`src/rtl/clock_period_meter_pkg.sv`:
```
// Shared definitions for the slow-clock period meter: FSM encoding and defaults.
package clock_period_meter_pkg;

  // IDLE waits for an arming edge; MEASURE counts between consecutive rises.
  typedef enum logic {
    ST_IDLE    = 1'b0,
    ST_MEASURE = 1'b1
  } meas_state_e;

  localparam int DEF_WIDTH       = 8;
  localparam int DEF_SYNC_STAGES = 2;

endpackage : clock_period_meter_pkg

```
`src/rtl/clock_period_meter_sync_edge_detect.sv`:
```
// Synchroniser for an asynchronous slow clock with a registered rise pulse and
// a level output aligned to that pulse. Reusable by other slow-clock monitors.
module sync_edge_detect #(
  parameter int SYNC_STAGES = 2
) (
  input  logic clk,
  input  logic rst,
  input  logic i_async,
  output logic o_level,
  output logic o_rise
);

  logic [SYNC_STAGES-1:0] r_sync;
  logic                   r_s_d;
  logic                   r_rise;
  logic                   w_s;

  assign w_s = r_sync[SYNC_STAGES-1];

  // Synchroniser chain, delayed copy of the synced level, and registered rise.
  always_ff @(posedge clk or posedge rst) begin
    if (rst) begin
      r_sync <= '0;
      r_s_d  <= 1'b0;
      r_rise <= 1'b0;
    end else begin
      r_sync <= {r_sync[SYNC_STAGES-2:0], i_async};
      r_s_d  <= w_s;
      r_rise <= w_s & ~r_s_d;
    end
  end

  // r_s_d is the level that produced r_rise, so high-time counting lines up
  // with the edge the counters restart on.
  assign o_level = r_s_d;
  assign o_rise  = r_rise;

endmodule : sync_edge_detect

```
`src/rtl/clock_period_meter.sv`:
```
// Measures period and high time of a slow asynchronous clock in clk cycles and
// flags a stopped or too-slow input.
//
// Handshake: valid is a one-cycle strobe with no ready; period/high_time are
// stable from the valid cycle until the next valid (they also hold over a stall).
module clock_period_meter
  import clock_period_meter_pkg::*;
#(
  parameter int WIDTH       = DEF_WIDTH,
  parameter int SYNC_STAGES = DEF_SYNC_STAGES
) (
  input  logic             clk,
  input  logic             reset,
  input  logic             clk_in,
  output logic [WIDTH-1:0] period,
  output logic [WIDTH-1:0] high_time,
  output logic             valid,
  output logic             locked,
  output logic             stalled,
  output meas_state_e      dbg_state
);

  localparam logic [WIDTH-1:0] CNT_MAX = '1;
  localparam logic [WIDTH-1:0] CNT_ONE = WIDTH'(1);

  logic w_level;
  logic w_rise;

  meas_state_e      r_state,  w_state_nxt;
  logic [WIDTH-1:0] r_cnt,    w_cnt_nxt;
  logic [WIDTH-1:0] r_hcnt,   w_hcnt_nxt;
  logic [WIDTH-1:0] r_period, w_period_nxt;
  logic [WIDTH-1:0] r_high,   w_high_nxt;
  logic             r_valid,  w_valid_nxt;
  logic             r_locked, w_locked_nxt;
  logic             r_stalled, w_stalled_nxt;

  sync_edge_detect #(
    .SYNC_STAGES (SYNC_STAGES)
  ) u_sync (
    .clk     (clk),
    .rst     (reset),
    .i_async (clk_in),
    .o_level (w_level),
    .o_rise  (w_rise)
  );

  // State, counters and output registers.
  always_ff @(posedge clk or posedge reset) begin
    if (reset) begin
      r_state   <= ST_IDLE;
      r_cnt     <= '0;
      r_hcnt    <= '0;
      r_period  <= '0;
      r_high    <= '0;
      r_valid   <= 1'b0;
      r_locked  <= 1'b0;
      r_stalled <= 1'b0;
    end else begin
      r_state   <= w_state_nxt;
      r_cnt     <= w_cnt_nxt;
      r_hcnt    <= w_hcnt_nxt;
      r_period  <= w_period_nxt;
      r_high    <= w_high_nxt;
      r_valid   <= w_valid_nxt;
      r_locked  <= w_locked_nxt;
      r_stalled <= w_stalled_nxt;
    end
  end

  // Next-state and datapath: a rise wins over saturation, so a period of
  // exactly CNT_MAX cycles is still measured rather than reported as a stall.
  always_comb begin
    w_state_nxt   = r_state;
    w_cnt_nxt     = r_cnt;
    w_hcnt_nxt    = r_hcnt;
    w_period_nxt  = r_period;
    w_high_nxt    = r_high;
    w_valid_nxt   = 1'b0;
    w_locked_nxt  = r_locked;
    w_stalled_nxt = r_stalled;
    case (r_state)
      ST_IDLE: begin
        if (w_rise) begin
          w_cnt_nxt   = CNT_ONE;
          w_hcnt_nxt  = CNT_ONE;
          w_state_nxt = ST_MEASURE;
        end
      end
      ST_MEASURE: begin
        if (w_rise) begin
          w_period_nxt  = r_cnt;
          w_high_nxt    = r_hcnt;
          w_valid_nxt   = 1'b1;
          w_locked_nxt  = 1'b1;
          w_stalled_nxt = 1'b0;
          w_cnt_nxt     = CNT_ONE;
          w_hcnt_nxt    = CNT_ONE;
        end else if (r_cnt == CNT_MAX) begin
          w_stalled_nxt = 1'b1;
          w_locked_nxt  = 1'b0;
          w_state_nxt   = ST_IDLE;
        end else begin
          w_cnt_nxt  = r_cnt + CNT_ONE;
          w_hcnt_nxt = r_hcnt + {{(WIDTH-1){1'b0}}, w_level};
        end
      end
      default: w_state_nxt = ST_IDLE;
    endcase
  end

  assign period    = r_period;
  assign high_time = r_high;
  assign valid     = r_valid;
  assign locked    = r_locked;
  assign stalled   = r_stalled;
  assign dbg_state = r_state;

endmodule : clock_period_meter

```
`config.mk`:
```
export PLATFORM = ihp-sg13g2
export DESIGN_NAME = clock_period_meter
export DESIGN_NICKNAME = d
export VERILOG_FILES = /design/src/rtl/clock_period_meter_pkg.sv /design/src/rtl/clock_period_meter_sync_edge_detect.sv /design/src/rtl/clock_period_meter.sv
export SDC_FILE = /design/constraint.sdc
export NUM_CORES = 1
export LEC_CHECK = 0
export ABC_AREA = 1
export ABC_CLOCK_PERIOD_IN_PS = 1200
export BUFFER_PORTS_ARGS = -buffer_cell sg13g2_buf_2
export CORE_ASPECT_RATIO = 1.2
export CORE_UTILIZATION = 49
export DETAILED_ROUTE_END_ITERATION = 10
export PLACE_DENSITY = 0.74
export REMOVE_ABC_BUFFERS = 1
export SLEW_MARGIN = 20
export SYNTH_ARGS = -nofsm -noshare
export SYNTH_HDL_FRONTEND = slang
export SYNTH_HIERARCHICAL = 1
export SYNTH_SLANG_ARGS = --single-unit
```
`constraint.sdc`:
```
create_clock -name clk -period 1.2 [get_ports clk]
set_input_delay 0.06 -clock clk [delete_from_list [all_inputs] [get_ports clk]]
set_output_delay 0.06 -clock clk [all_outputs]
set_load 0.01 [all_outputs]
```
==> results of run 1 <==
## flip-flops by register name, indices dropped and copies added (netlist names)
name	cells
u_sync/o_level	1
u_sync/o_rise	1
high_time	8
valid	1
r_hcnt	8
locked	1
stalled	1
u_sync/r_sync	2
period	8
dbg_state	1
r_cnt	8
## cell usage after synthesis
cell type	n
a21oi_1	13
buf_1	4
buf_8	1
dfrbpq_1	40
inv_1	28
inv_2	1
mux2_1	1
nand2_1	33
nand2_2	2
nand2b_1	1
nand3_1	23
nand4_1	2
nor2_1	8
nor2_2	1
nor3_1	1
nor3_2	1
o21ai_1	23
## logic make-up after synthesis
logic type / Yosys count
compound gates: 36
buf+inv: 34
simple gates: 72
flops: 40
mux: 1
## how the worst max path moves through the flow
stage | start | endpoint | slack (ns)
floorplan | r_cnt[0] | r_hcnt[0] | -0.009
detailed placement | u_sync/o_level | r_hcnt[7] | 0.05
global route | u_sync/o_level | r_hcnt[7] | 0.03
finish | r_cnt[0] | r_hcnt[2] | 0.13
global placement | u_sync/o_level | r_hcnt[7] | 0.07
CTS | u_sync/o_level | r_hcnt[7] | 0.03
## cell usage in the layout, fill, tap and decap left out, types with 2 or more instances in the layout
cell type   n
inv_1      28
nand3_1    23
dfrbpq_1   40
buf_4      11
nor2_1      7
nand2_2     3
a21oi_1    13
nand4_1     2
o21ai_1    23
nand2_1    32
nor3_2      2
nor2_2      2
buf_1      15
buf_2      24
## routing by layer
metal	track usage [%]	vias to the layer above	share of wire [%]
Metal1	-	727	-
Metal2	14.5	568	56
Metal3	8.31	24	41
Metal5	0	-	0
Metal4	0	0	2.6
## layout make-up
cell class                      count  area [sq um]
Timing Repair Buffer               43           396
Clock buffer                        9           131
Sequential cell                    40          1960
Inverter                           29           160
Multi-Input combinational cell    109           954
Fill cell                         341          2430
## per-stage QoR
step           area (sq um)  utilization (%)
4_1_cts                3590             59.5
3_3_place_gp           3440             57.0
5_1_grt                3600             59.7
2_1_floorplan          3060                -
6_report               3600             59.7
3_5_place_dp           3440             57.0
## timing repair
item / 4_1_cts / 5_1_grt
hold buffers: 1 / 0
gates resized for setup: 0 / 3
endpoints found under the hold margin: 1 / 0
setup endpoints to repair: 0 / 3
## power breakdown
group | internal [mW] | switching (mW) | total [mW]
Sequential | 2.00 | 0.0523 | 2.05
Combinational | 0.119 | 0.172 | 0.291
Clock | 0.274 | 0.280 | 0.555
Total | 2.39 | 0.505 | 2.90
==> summary.md, run 1 <==
| Metric | Value |
|---|---|
| Hold Slack | `0.110 ns` |
| Status | `finished, final reports clean` |
| Post-synthesis cell type count | `17` |
| RSZ-0062 raised after global routing | `no` |
| Initial Util | `51.6%` |
| Post-synthesis mux area share | `0.583%` |
| Critical path class | `flip-flop to flip-flop` |
| Clock Tree Buf Depth | `2` |
| Max_cap viols | `0` |
| Final instance count without filler cells | `230` |
| Post-Syn Area | `0.00311 sq mm` |
| Static Leak | `166 nW` |
| Max-fanout violation count | `0` |
| Setup ws final | `0.129 ns` |
| Cells after Synth | `183` |
| Period Utilization, post-route | `89.2%` |
| Die area | `0.0132 sq mm` |
| Port Buffers | `22` |
| Worst path top cell family by delay | `simple AND/OR/NAND/NOR gates` |
| CTS Root Buffer Type | `buf_4` |
| Die X | `108 microns` |
| Leading area contributor after synthesis | `dfrbpq_1` |
| Setup-failing EPs final | `0` |
| Simple-Gate Fraction of Synth Area | `19.1%` |
| Global-route wire length before repair | `7.84 mm` |
| Ys Warns | `4` |
| Metal4 routed WL | `124 microns` |
| Final Total Pwr | `2.90 mW` |
| Row cnt | `22` |
| Inserted Diodes | `0` |
| Initial antenna violation count | `0` |
| Post-route ant nets | `0` |
| Crit path capture type | `flip-flop` |
| Placed Cells | `220` |
| Reg2reg path depth | `7` |
| NumNets Final | `235` |
| Clk_skew | `0.00543 ns` |
| Vias/cell | `5.73` |
| Global route overflow | `0` |
| R2R Setup Slk | `0.13 ns` |
| Post-CTS setup buffer count | `0` |
| Worst path slowest cell | `dfrbpq_1` |
| Final TNS setup | `0 ns` |
| Slew of the pin with the lowest slew margin | `0.274 ns` |
| CP most frequent cell | `nand3_1` |
| CTS sink cnt | `40` |
| Combinational family with the most area after synthesis | `simple AND/OR/NAND/NOR gates` |
| Largest net degree at the start of global routing | `9` |
| Number of synthesized register bits | `40` |
| Post-Route WL | `4.72 mm` |
| Setup Slack @ Placement | `0.0498 ns` |
| Max-slew violation count | `0` |
| Vias | `1,319` |
| Final Hold Viols | `0` |
| Iteration-0 DRC count of the detailed router | `58` |
| Buf/Inv on CP | `1` |
| Htree depth | `3` |
| Post-DP HPWL | `3.59 mm` |
| Largest cells by area after synthesis | `dfrbpq_1, nand2_1, nand3_1` |
| GPL Wtd Cong | `0.459` |
| WL per Instance | `20.5 microns` |
| Cell Chain, Critical Path | `nand3_1, nor3_2, nand4_1, nand2_2, buf_1, nand3_1, nand2_1` |
| VDD IR max | `6.09 mV` |
| Worst reg2reg endpoint | `r_hcnt[2]` |
| Ports | `23` |
| Worst setup SP type | `flip-flop` |
| Tot GR Track Use | `5.53%` |
| Synth top area share | `63.0%` |
| Post-layout min period | `1.07 ns` |
| Avg Inst Size Synth | `17.0 sq um` |
| RR Startpoint | `r_cnt[0]` |
| Rel. slew slack | `89.1%` |
| CTS tree | `built` |
| Pwr/cell area | `804 mW/mm^2` |
| Clock latency on the worst-skew pair | `0.22 ns` |
| Post-synthesis xor/xnor area fraction | `0%` |
| TAP cells | `0` |
| Share of cells above drive strength 1 | `19.1%` |
| Fmax | `934 MHz` |
| Area Growth Syn to Fin | `15.7%` |
| Crit-path max FO | `7` |
| Num CTS Buffers | `9` |
| DRC | `0` |
| Worst path depth | `7` |
| Metal3 wire len | `1.94 mm` |
| 1st-pass router iterations | `4` |
| Compound-Gate Fraction of Synth Area | `10.5%` |
| Routed length on Metal2 | `2.65 mm` |
| Max stage delay on crit path | `0.21 ns` |
| Core Region | `0.00603 sq mm` |
| Sequential share of the synthesized area | `63.0%` |
| Clock transition at path regs | `0.04 ns` |
| Hold crit path type | `primary input to asynchronous set/reset pin` |
| Vias in the first global route | `1,354` |
| Worst Path Required | `1.31 ns` |
| Critical path arrival | `1.18 ns` |
| Die height | `122 microns` |
Power figures use the tool's default switching activity.
==> run 2, diff against run 1 <==
--- a/config.mk
+++ b/config.mk
@@ -12,6 +12,7 @@
 export CORE_UTILIZATION = 49
 export DETAILED_ROUTE_END_ITERATION = 10
 export PLACE_DENSITY = 0.74
+export RECOVER_POWER = 50
 export REMOVE_ABC_BUFFERS = 1
 export SLEW_MARGIN = 20
 export SYNTH_ARGS = -nofsm -noshare
==> summary.md, run 2 (synthesis results as in run 1) <==
| Metric | Value |
|---|---|
| Port Buffers | `22 (unchanged)` |
| WL per Instance | `20.5 microns (-0.13%)` |
| Period Utilization, post-route | `89.4% (+0.12 points)` |
| Post-CTS setup buffer count | `0 (unchanged)` |
| Post-Route WL | `4.71 mm (-0.13%)` |
| 1st-pass router iterations | `4 (unchanged)` |
| CP most frequent cell | `nand3_1` |
| Worst path slowest cell | `dfrbpq_1` |
| Slew of the pin with the lowest slew margin | `0.273 ns (-0.00136 ns)` |
| Worst Path Required | `1.31 ns (about the same)` |
| Max-slew violation count | `0 (unchanged)` |
| CTS Root Buffer Type | `buf_4` |
| CTS tree | `built` |
| Status | `finished, final reports clean` |
| Cell Chain, Critical Path | `nand3_1, nor3_2, nand4_1, nand2_2, buf_1, nand3_1, nand2_1` |
| Post-DP HPWL | `3.59 mm (unchanged)` |
| Iteration-0 DRC count of the detailed router | `49 (-16%)` |
| Worst setup SP type | `flip-flop` |
| Commonest non-fill, non-tap cell in the layout | `dfrbpq_1` |
| Crit-path max FO | `7 (unchanged)` |
| Area Growth Syn to Fin | `14.7%` |
| Final Total Pwr | `2.89 mW (-0.28%)` |
| Multi-input gate area | `954 sq um (unchanged)` |
| GR Layer Usage Metal4 | `0% (unchanged)` |
| Clock transition at path regs | `0.04 ns (about the same)` |
| Critical path arrival | `1.18 ns (about the same)` |
| NumNets Final | `235 (unchanged)` |
| Fill cell count | `345 (+1.2%)` |
| Global route overflow | `0 (unchanged)` |
| Commonest cells after routing, fill and taps aside | `dfrbpq_1, nand2_1, inv_1` |
| Max_cap viols | `0 (unchanged)` |
| Num CTS Buffers | `9 (unchanged)` |
| Share of cells above drive strength 1 | `15.2% (-3.9 points)` |
| Setup-failing EPs final | `0 (unchanged)` |
| Initial antenna violation count | `0 (unchanged)` |
| Post-DP Area | `0.00344 sq mm (unchanged)` |
| VDD IR max | `6.10 mV (+0.15%)` |
| Static Leak | `166 nW (about the same)` |
| Global-route wire length before repair | `7.84 mm (unchanged)` |
| Htree depth | `3 (unchanged)` |
| Row cnt | `22 (unchanged)` |
| Fmax | `932 MHz (-0.14%)` |
| Final instance count without filler cells | `230 (unchanged)` |
| Final instance area | `0.00357 sq mm (-0.86%)` |
| RSZ-0062 raised after global routing | `no` |
| Tot GR Track Use | `5.53% (unchanged)` |
| Critical path class | `flip-flop to flip-flop` |
| Initial Util | `51.6% (unchanged)` |
| Largest net degree at the start of global routing | `9 (unchanged)` |
| Ports | `23 (unchanged)` |
| Max stage delay on crit path | `0.21 ns (about the same)` |
| Core Region | `0.00603 sq mm (unchanged)` |
| Vias/cell | `5.70 (-0.61%)` |
| Global-route Metal3 utilization | `8.31% (unchanged)` |
| GR Util Metal2 | `14.5% (unchanged)` |
| Inserted Diodes | `0 (unchanged)` |
| Max-fanout violation count | `0 (unchanged)` |
| Rel. slew slack | `89.1% (about the same)` |
| Reg2reg path depth | `7 (unchanged)` |
| Die area | `0.0132 sq mm (unchanged)` |
| TAP cells | `0 (unchanged)` |
| Die height | `122 microns (unchanged)` |
| Clock Tree Buf Depth | `2 (unchanged)` |
| Top Usage Layer GRT | `Metal2` |
| Post-route ant nets | `0 (unchanged)` |
| Crit path capture type | `flip-flop` |
| DRC | `0 (unchanged)` |
| Clock latency on the worst-skew pair | `0.22 ns (about the same)` |
| Worst reg2reg endpoint | `r_hcnt[2]` |
| Vias | `1,311 (-0.61%)` |
| Final Hold Viols | `0 (unchanged)` |
| Post-layout min period | `1.07 ns (+0.00149 ns)` |
| Vias in the first global route | `1,354 (unchanged)` |
| GPL Wtd Cong | `0.459 (unchanged)` |
| Reg area | `0.00196 sq mm (unchanged)` |
| R2R Setup Slk | `0.13 ns (about the same)` |
| Hold crit path type | `primary input to asynchronous set/reset pin` |
| Pwr/cell area | `809 mW/mm^2 (+0.58%)` |
| Clk_skew | `0.00502 ns (-0.000413 ns)` |
| RR Startpoint | `r_cnt[0]` |
| Placed Cells | `220 (unchanged)` |
| Die X | `108 microns (unchanged)` |
| CTS sink cnt | `40 (unchanged)` |
==> run 2: critical path, delay by kind of cell (launching register included) <==
| kind | cells | cell delay, ns |
|---|---|---|
| buffers and inverters | 1 | 0.16 |
| flip-flops | 1 | 0.21 |
| AND/OR/NAND/NOR | 6 | 0.59 |
==> run 2: worst max-delay path by stage <==
stage	from	end	slack, ns	cells past startpoint
floorplan	r_cnt[0]	r_hcnt[0]	-0.009	7
global placement	u_sync/o_level	r_hcnt[7]	0.07	7
detailed placement	u_sync/o_level	r_hcnt[7]	0.05	7
CTS	u_sync/o_level	r_hcnt[7]	0.03	7
global route	u_sync/o_level	r_hcnt[7]	0.03	7
finish	r_cnt[0]	r_hcnt[2]	0.13	7
==> run 2: report_power, final <==
group / switching (mW) / internal [mW] / total, mW
sequential: 0.0526 / 2.00 / 2.05
clock: 0.280 / 0.274 / 0.554
combinational: 0.172 / 0.112 / 0.283
==> run 2: area by class of cell <==
| class | instances | share of cell area, % |
|---|---|---|
| Timing Repair Buffer | 43 | 10.2 |
| Inverter | 29 | 4.47 |
| Clock buffer | 9 | 3.66 |
| Multi-Input combinational cell | 109 | 26.7 |
| Sequential cell | 40 | 54.9 |
==> run 2: per-layer routing <==
| layer | vias up | wire [microns] |
|---|---|---|
| Metal3 | 18 | 1970 |
| Metal1 | 727 | - |
| Metal4 | 0 | 105 |
| Metal2 | 566 | 2640 |
| Metal5 | - | 0 |
==> run 2: repair_timing <==
action                     in CTS  in global routing
setup endpoints to repair       0                  3
hold buffers                    1                  0
resized for setup               0                  3
hold endpoints to repair        1                  0
==> run 2: metrics by stage <==
stage	util, %	worst slack [ns]	setup TNS, ns	hold slack [ns]
after floorplan	-	-0.00906	-0.0178	0.0922
after global placement	57.0	0.0687	0	0.151
after detailed placement	57.0	0.0498	0	0.151
after CTS	59.5	0.0298	0	0.105
after global routing	59.2	0.0265	0	0.122
final	59.2	0.128	0	0.112
==> run 3, diff against run 2 <==
--- a/config.mk
+++ b/config.mk
@@ -14,6 +14,7 @@
 export PLACE_DENSITY = 0.74
 export RECOVER_POWER = 50
 export REMOVE_ABC_BUFFERS = 1
+export SETUP_SLACK_MARGIN = 0.5
 export SLEW_MARGIN = 20
 export SYNTH_ARGS = -nofsm -noshare
 export SYNTH_HDL_FRONTEND = slang
==> summary.md, run 3 (synthesis results as in run 1) <==
| Metric | Value |
|---|---|
| Inserted Diodes | `0 (unchanged)` |
| CP most frequent cell | `nand2_2` |
| Die area | `0.0132 sq mm (unchanged)` |
| Area Growth Syn to Fin | `25.7%` |
| Die X | `108 microns (unchanged)` |
| Hold Slack | `0.112 ns (+0.000278 ns)` |
| Metal4 routed WL | `172 microns (+64%)` |
| Post-route ant nets | `0 (unchanged)` |
| Static Leak | `155 nW (-6.6%)` |
| Rel. slew slack | `91.2% (+2.1 points)` |
| Routed length on Metal2 | `2.99 mm (+13%)` |
| VDD IR max | `7.07 mV (+16%)` |
| Post-layout min period | `1.09 ns (+0.0172 ns)` |
| Tot GR Track Use | `5.80% (+0.27 points)` |
| TAP cells | `0 (unchanged)` |
| DRC | `0 (unchanged)` |
| Clock latency on the worst-skew pair | `0.22 ns (about the same)` |
| Metal3 wire len | `2.07 mm (+4.7%)` |
| Final TNS setup | `0 ns (unchanged)` |
| Crit path capture type | `flip-flop` |
| Die height | `122 microns (unchanged)` |
| Initial antenna violation count | `0 (unchanged)` |
| Final core occ | `64.9% (+5.7 points)` |
| Fmax | `918 MHz (-1.6%)` |
| Global route overflow | `0 (unchanged)` |
| Worst setup SP type | `flip-flop` |
| Final instance area | `0.00391 sq mm (+9.6%)` |
| Vias | `1,403 (+7.0%)` |
| Max-slew violation count | `0 (unchanged)` |
| Slew of the pin with the lowest slew margin | `0.220 ns (-0.0534 ns)` |
| Final Total Pwr | `2.94 mW (+2.0%)` |
| Placed Cells | `220 (unchanged)` |
| Ports | `23 (unchanged)` |
| Clk_skew | `0.00531 ns (+0.000296 ns)` |
| Final instance count without filler cells | `248 (+7.8%)` |
| Max_cap viols | `0 (unchanged)` |
| Setup ws final | `0.110 ns (-0.0172 ns)` |
| Period Utilization, post-route | `90.8% (+1.4 points)` |
| CTS sink cnt | `40 (unchanged)` |
| Pwr/cell area | `752 mW/mm^2 (-7.0%)` |
| Setup Slack @ Placement | `0.0498 ns (unchanged)` |
| Critical path arrival | `1.18 ns (about the same)` |
| Final Hold Viols | `0 (unchanged)` |
| RR Startpoint | `r_cnt[0]` |
| Crit-path max FO | `6 (-1)` |
| Max-fanout violation count | `0 (unchanged)` |
| Post-DP HPWL | `3.59 mm (unchanged)` |
| Clock transition at path regs | `0.04 ns (about the same)` |
| Iteration-0 DRC count of the detailed router | `97 (+98%)` |
| Commonest cells after routing, fill and taps aside | `dfrbpq_1, nand2_1, buf_1` |
| Cell Chain, Critical Path | `nand3_1, nor3_2, nand4_1, nand2_2, nand2_2, buf_4, o21ai_1` |
| Post-DP Area | `0.00344 sq mm (unchanged)` |
| Vias/cell | `5.66 (-0.75%)` |
| Setup-failing EPs final | `0 (unchanged)` |
| Share of cells above drive strength 1 | `23.8% (+8.6 points)` |
| GPL Wtd Cong | `0.459 (unchanged)` |
| RSZ-0062 raised after global routing | `yes` |
| Port Buffers | `22 (unchanged)` |
| Num CTS Buffers | `9 (unchanged)` |
| Core Region | `0.00603 sq mm (unchanged)` |
| Clock Tree Buf Depth | `2 (unchanged)` |
| 1st-pass router iterations | `4 (unchanged)` |
| Commonest non-fill, non-tap cell in the layout | `dfrbpq_1` |
| R2R Setup Slk | `0.11 ns (-0.02 ns)` |
| Worst path slowest cell | `dfrbpq_2` |
| Buf/Inv on CP | `1 (unchanged)` |
| Vias in the first global route | `1,414 (+4.4%)` |
| Post-Route WL | `5.23 mm (+11%)` |
| CTS Root Buffer Type | `buf_4` |
| Htree depth | `3 (unchanged)` |
| Critical path class | `flip-flop to flip-flop` |
| WL per Instance | `21.1 microns (+2.9%)` |
| CTS tree | `built` |
| Crit path from | `r_cnt[0]` |
| Largest net degree at the start of global routing | `9 (unchanged)` |
| Status | `finished, final reports clean` |
| NumNets Final | `253 (+7.7%)` |
| Max stage delay on crit path | `0.20 ns (about the same)` |
| Row cnt | `22 (unchanged)` |
| Worst Path Required | `1.29 ns (-0.02 ns)` |
| Worst path top cell family by delay | `simple AND/OR/NAND/NOR gates` |
| Reg2reg path depth | `7 (unchanged)` |
| Global-route wire length before repair | `8.27 mm (+5.5%)` |
| Hold crit path type | `primary input to asynchronous set/reset pin` |
| Initial Util | `51.6% (unchanged)` |
| Worst reg2reg endpoint | `r_cnt[5]` |
## run 3: cell types whose count changed in the layout (fill, tap and decap cells not counted), sizes merged
cell / change
buf: +18
## run 3: repair_timing
action	in CTS	in global routing
setup buffers	14	4
pin swaps	6	9
hold endpoints to repair	1	0
setup endpoints to repair	36	36
gates resized for setup	24	16
hold buffers	1	0
## run 3: area by class of cell
cell class / count / area (sq um)
Clock buffer: 9 / 131
Timing Repair Buffer: 61 / 680
Fill cell: 312 / 2120
Sequential cell: 40 / 1970
Multi-Input combinational cell: 109 / 971
Inverter: 29 / 163
## run 3: routing by layer
metal	vias to the layer above	share of wire (%)	track usage (%)
Metal5	-	0	0
Metal4	0	3.3	0
Metal1	762	-	-
Metal2	601	57	15.4
Metal3	40	40	8.59
## run 3: worst max path at each step
stage                     cells past startpoint  slack, ns         to
after detailed placement                      7       0.05  r_hcnt[7]
after global routing                          7       0.06   r_cnt[5]
after global placement                        7       0.07  r_hcnt[7]
after CTS                                     7       0.17   r_cnt[1]
after floorplan                               7     -0.009  r_hcnt[0]
final                                         7       0.11   r_cnt[5]
## run 3: where the power goes
| group | total [mW] | internal [mW] | switching (mW) |
|---|---|---|---|
| Clock | 0.553 | 0.274 | 0.278 |
| Combinational | 0.337 | 0.147 | 0.191 |
| Sequential | 2.05 | 2.00 | 0.0521 |
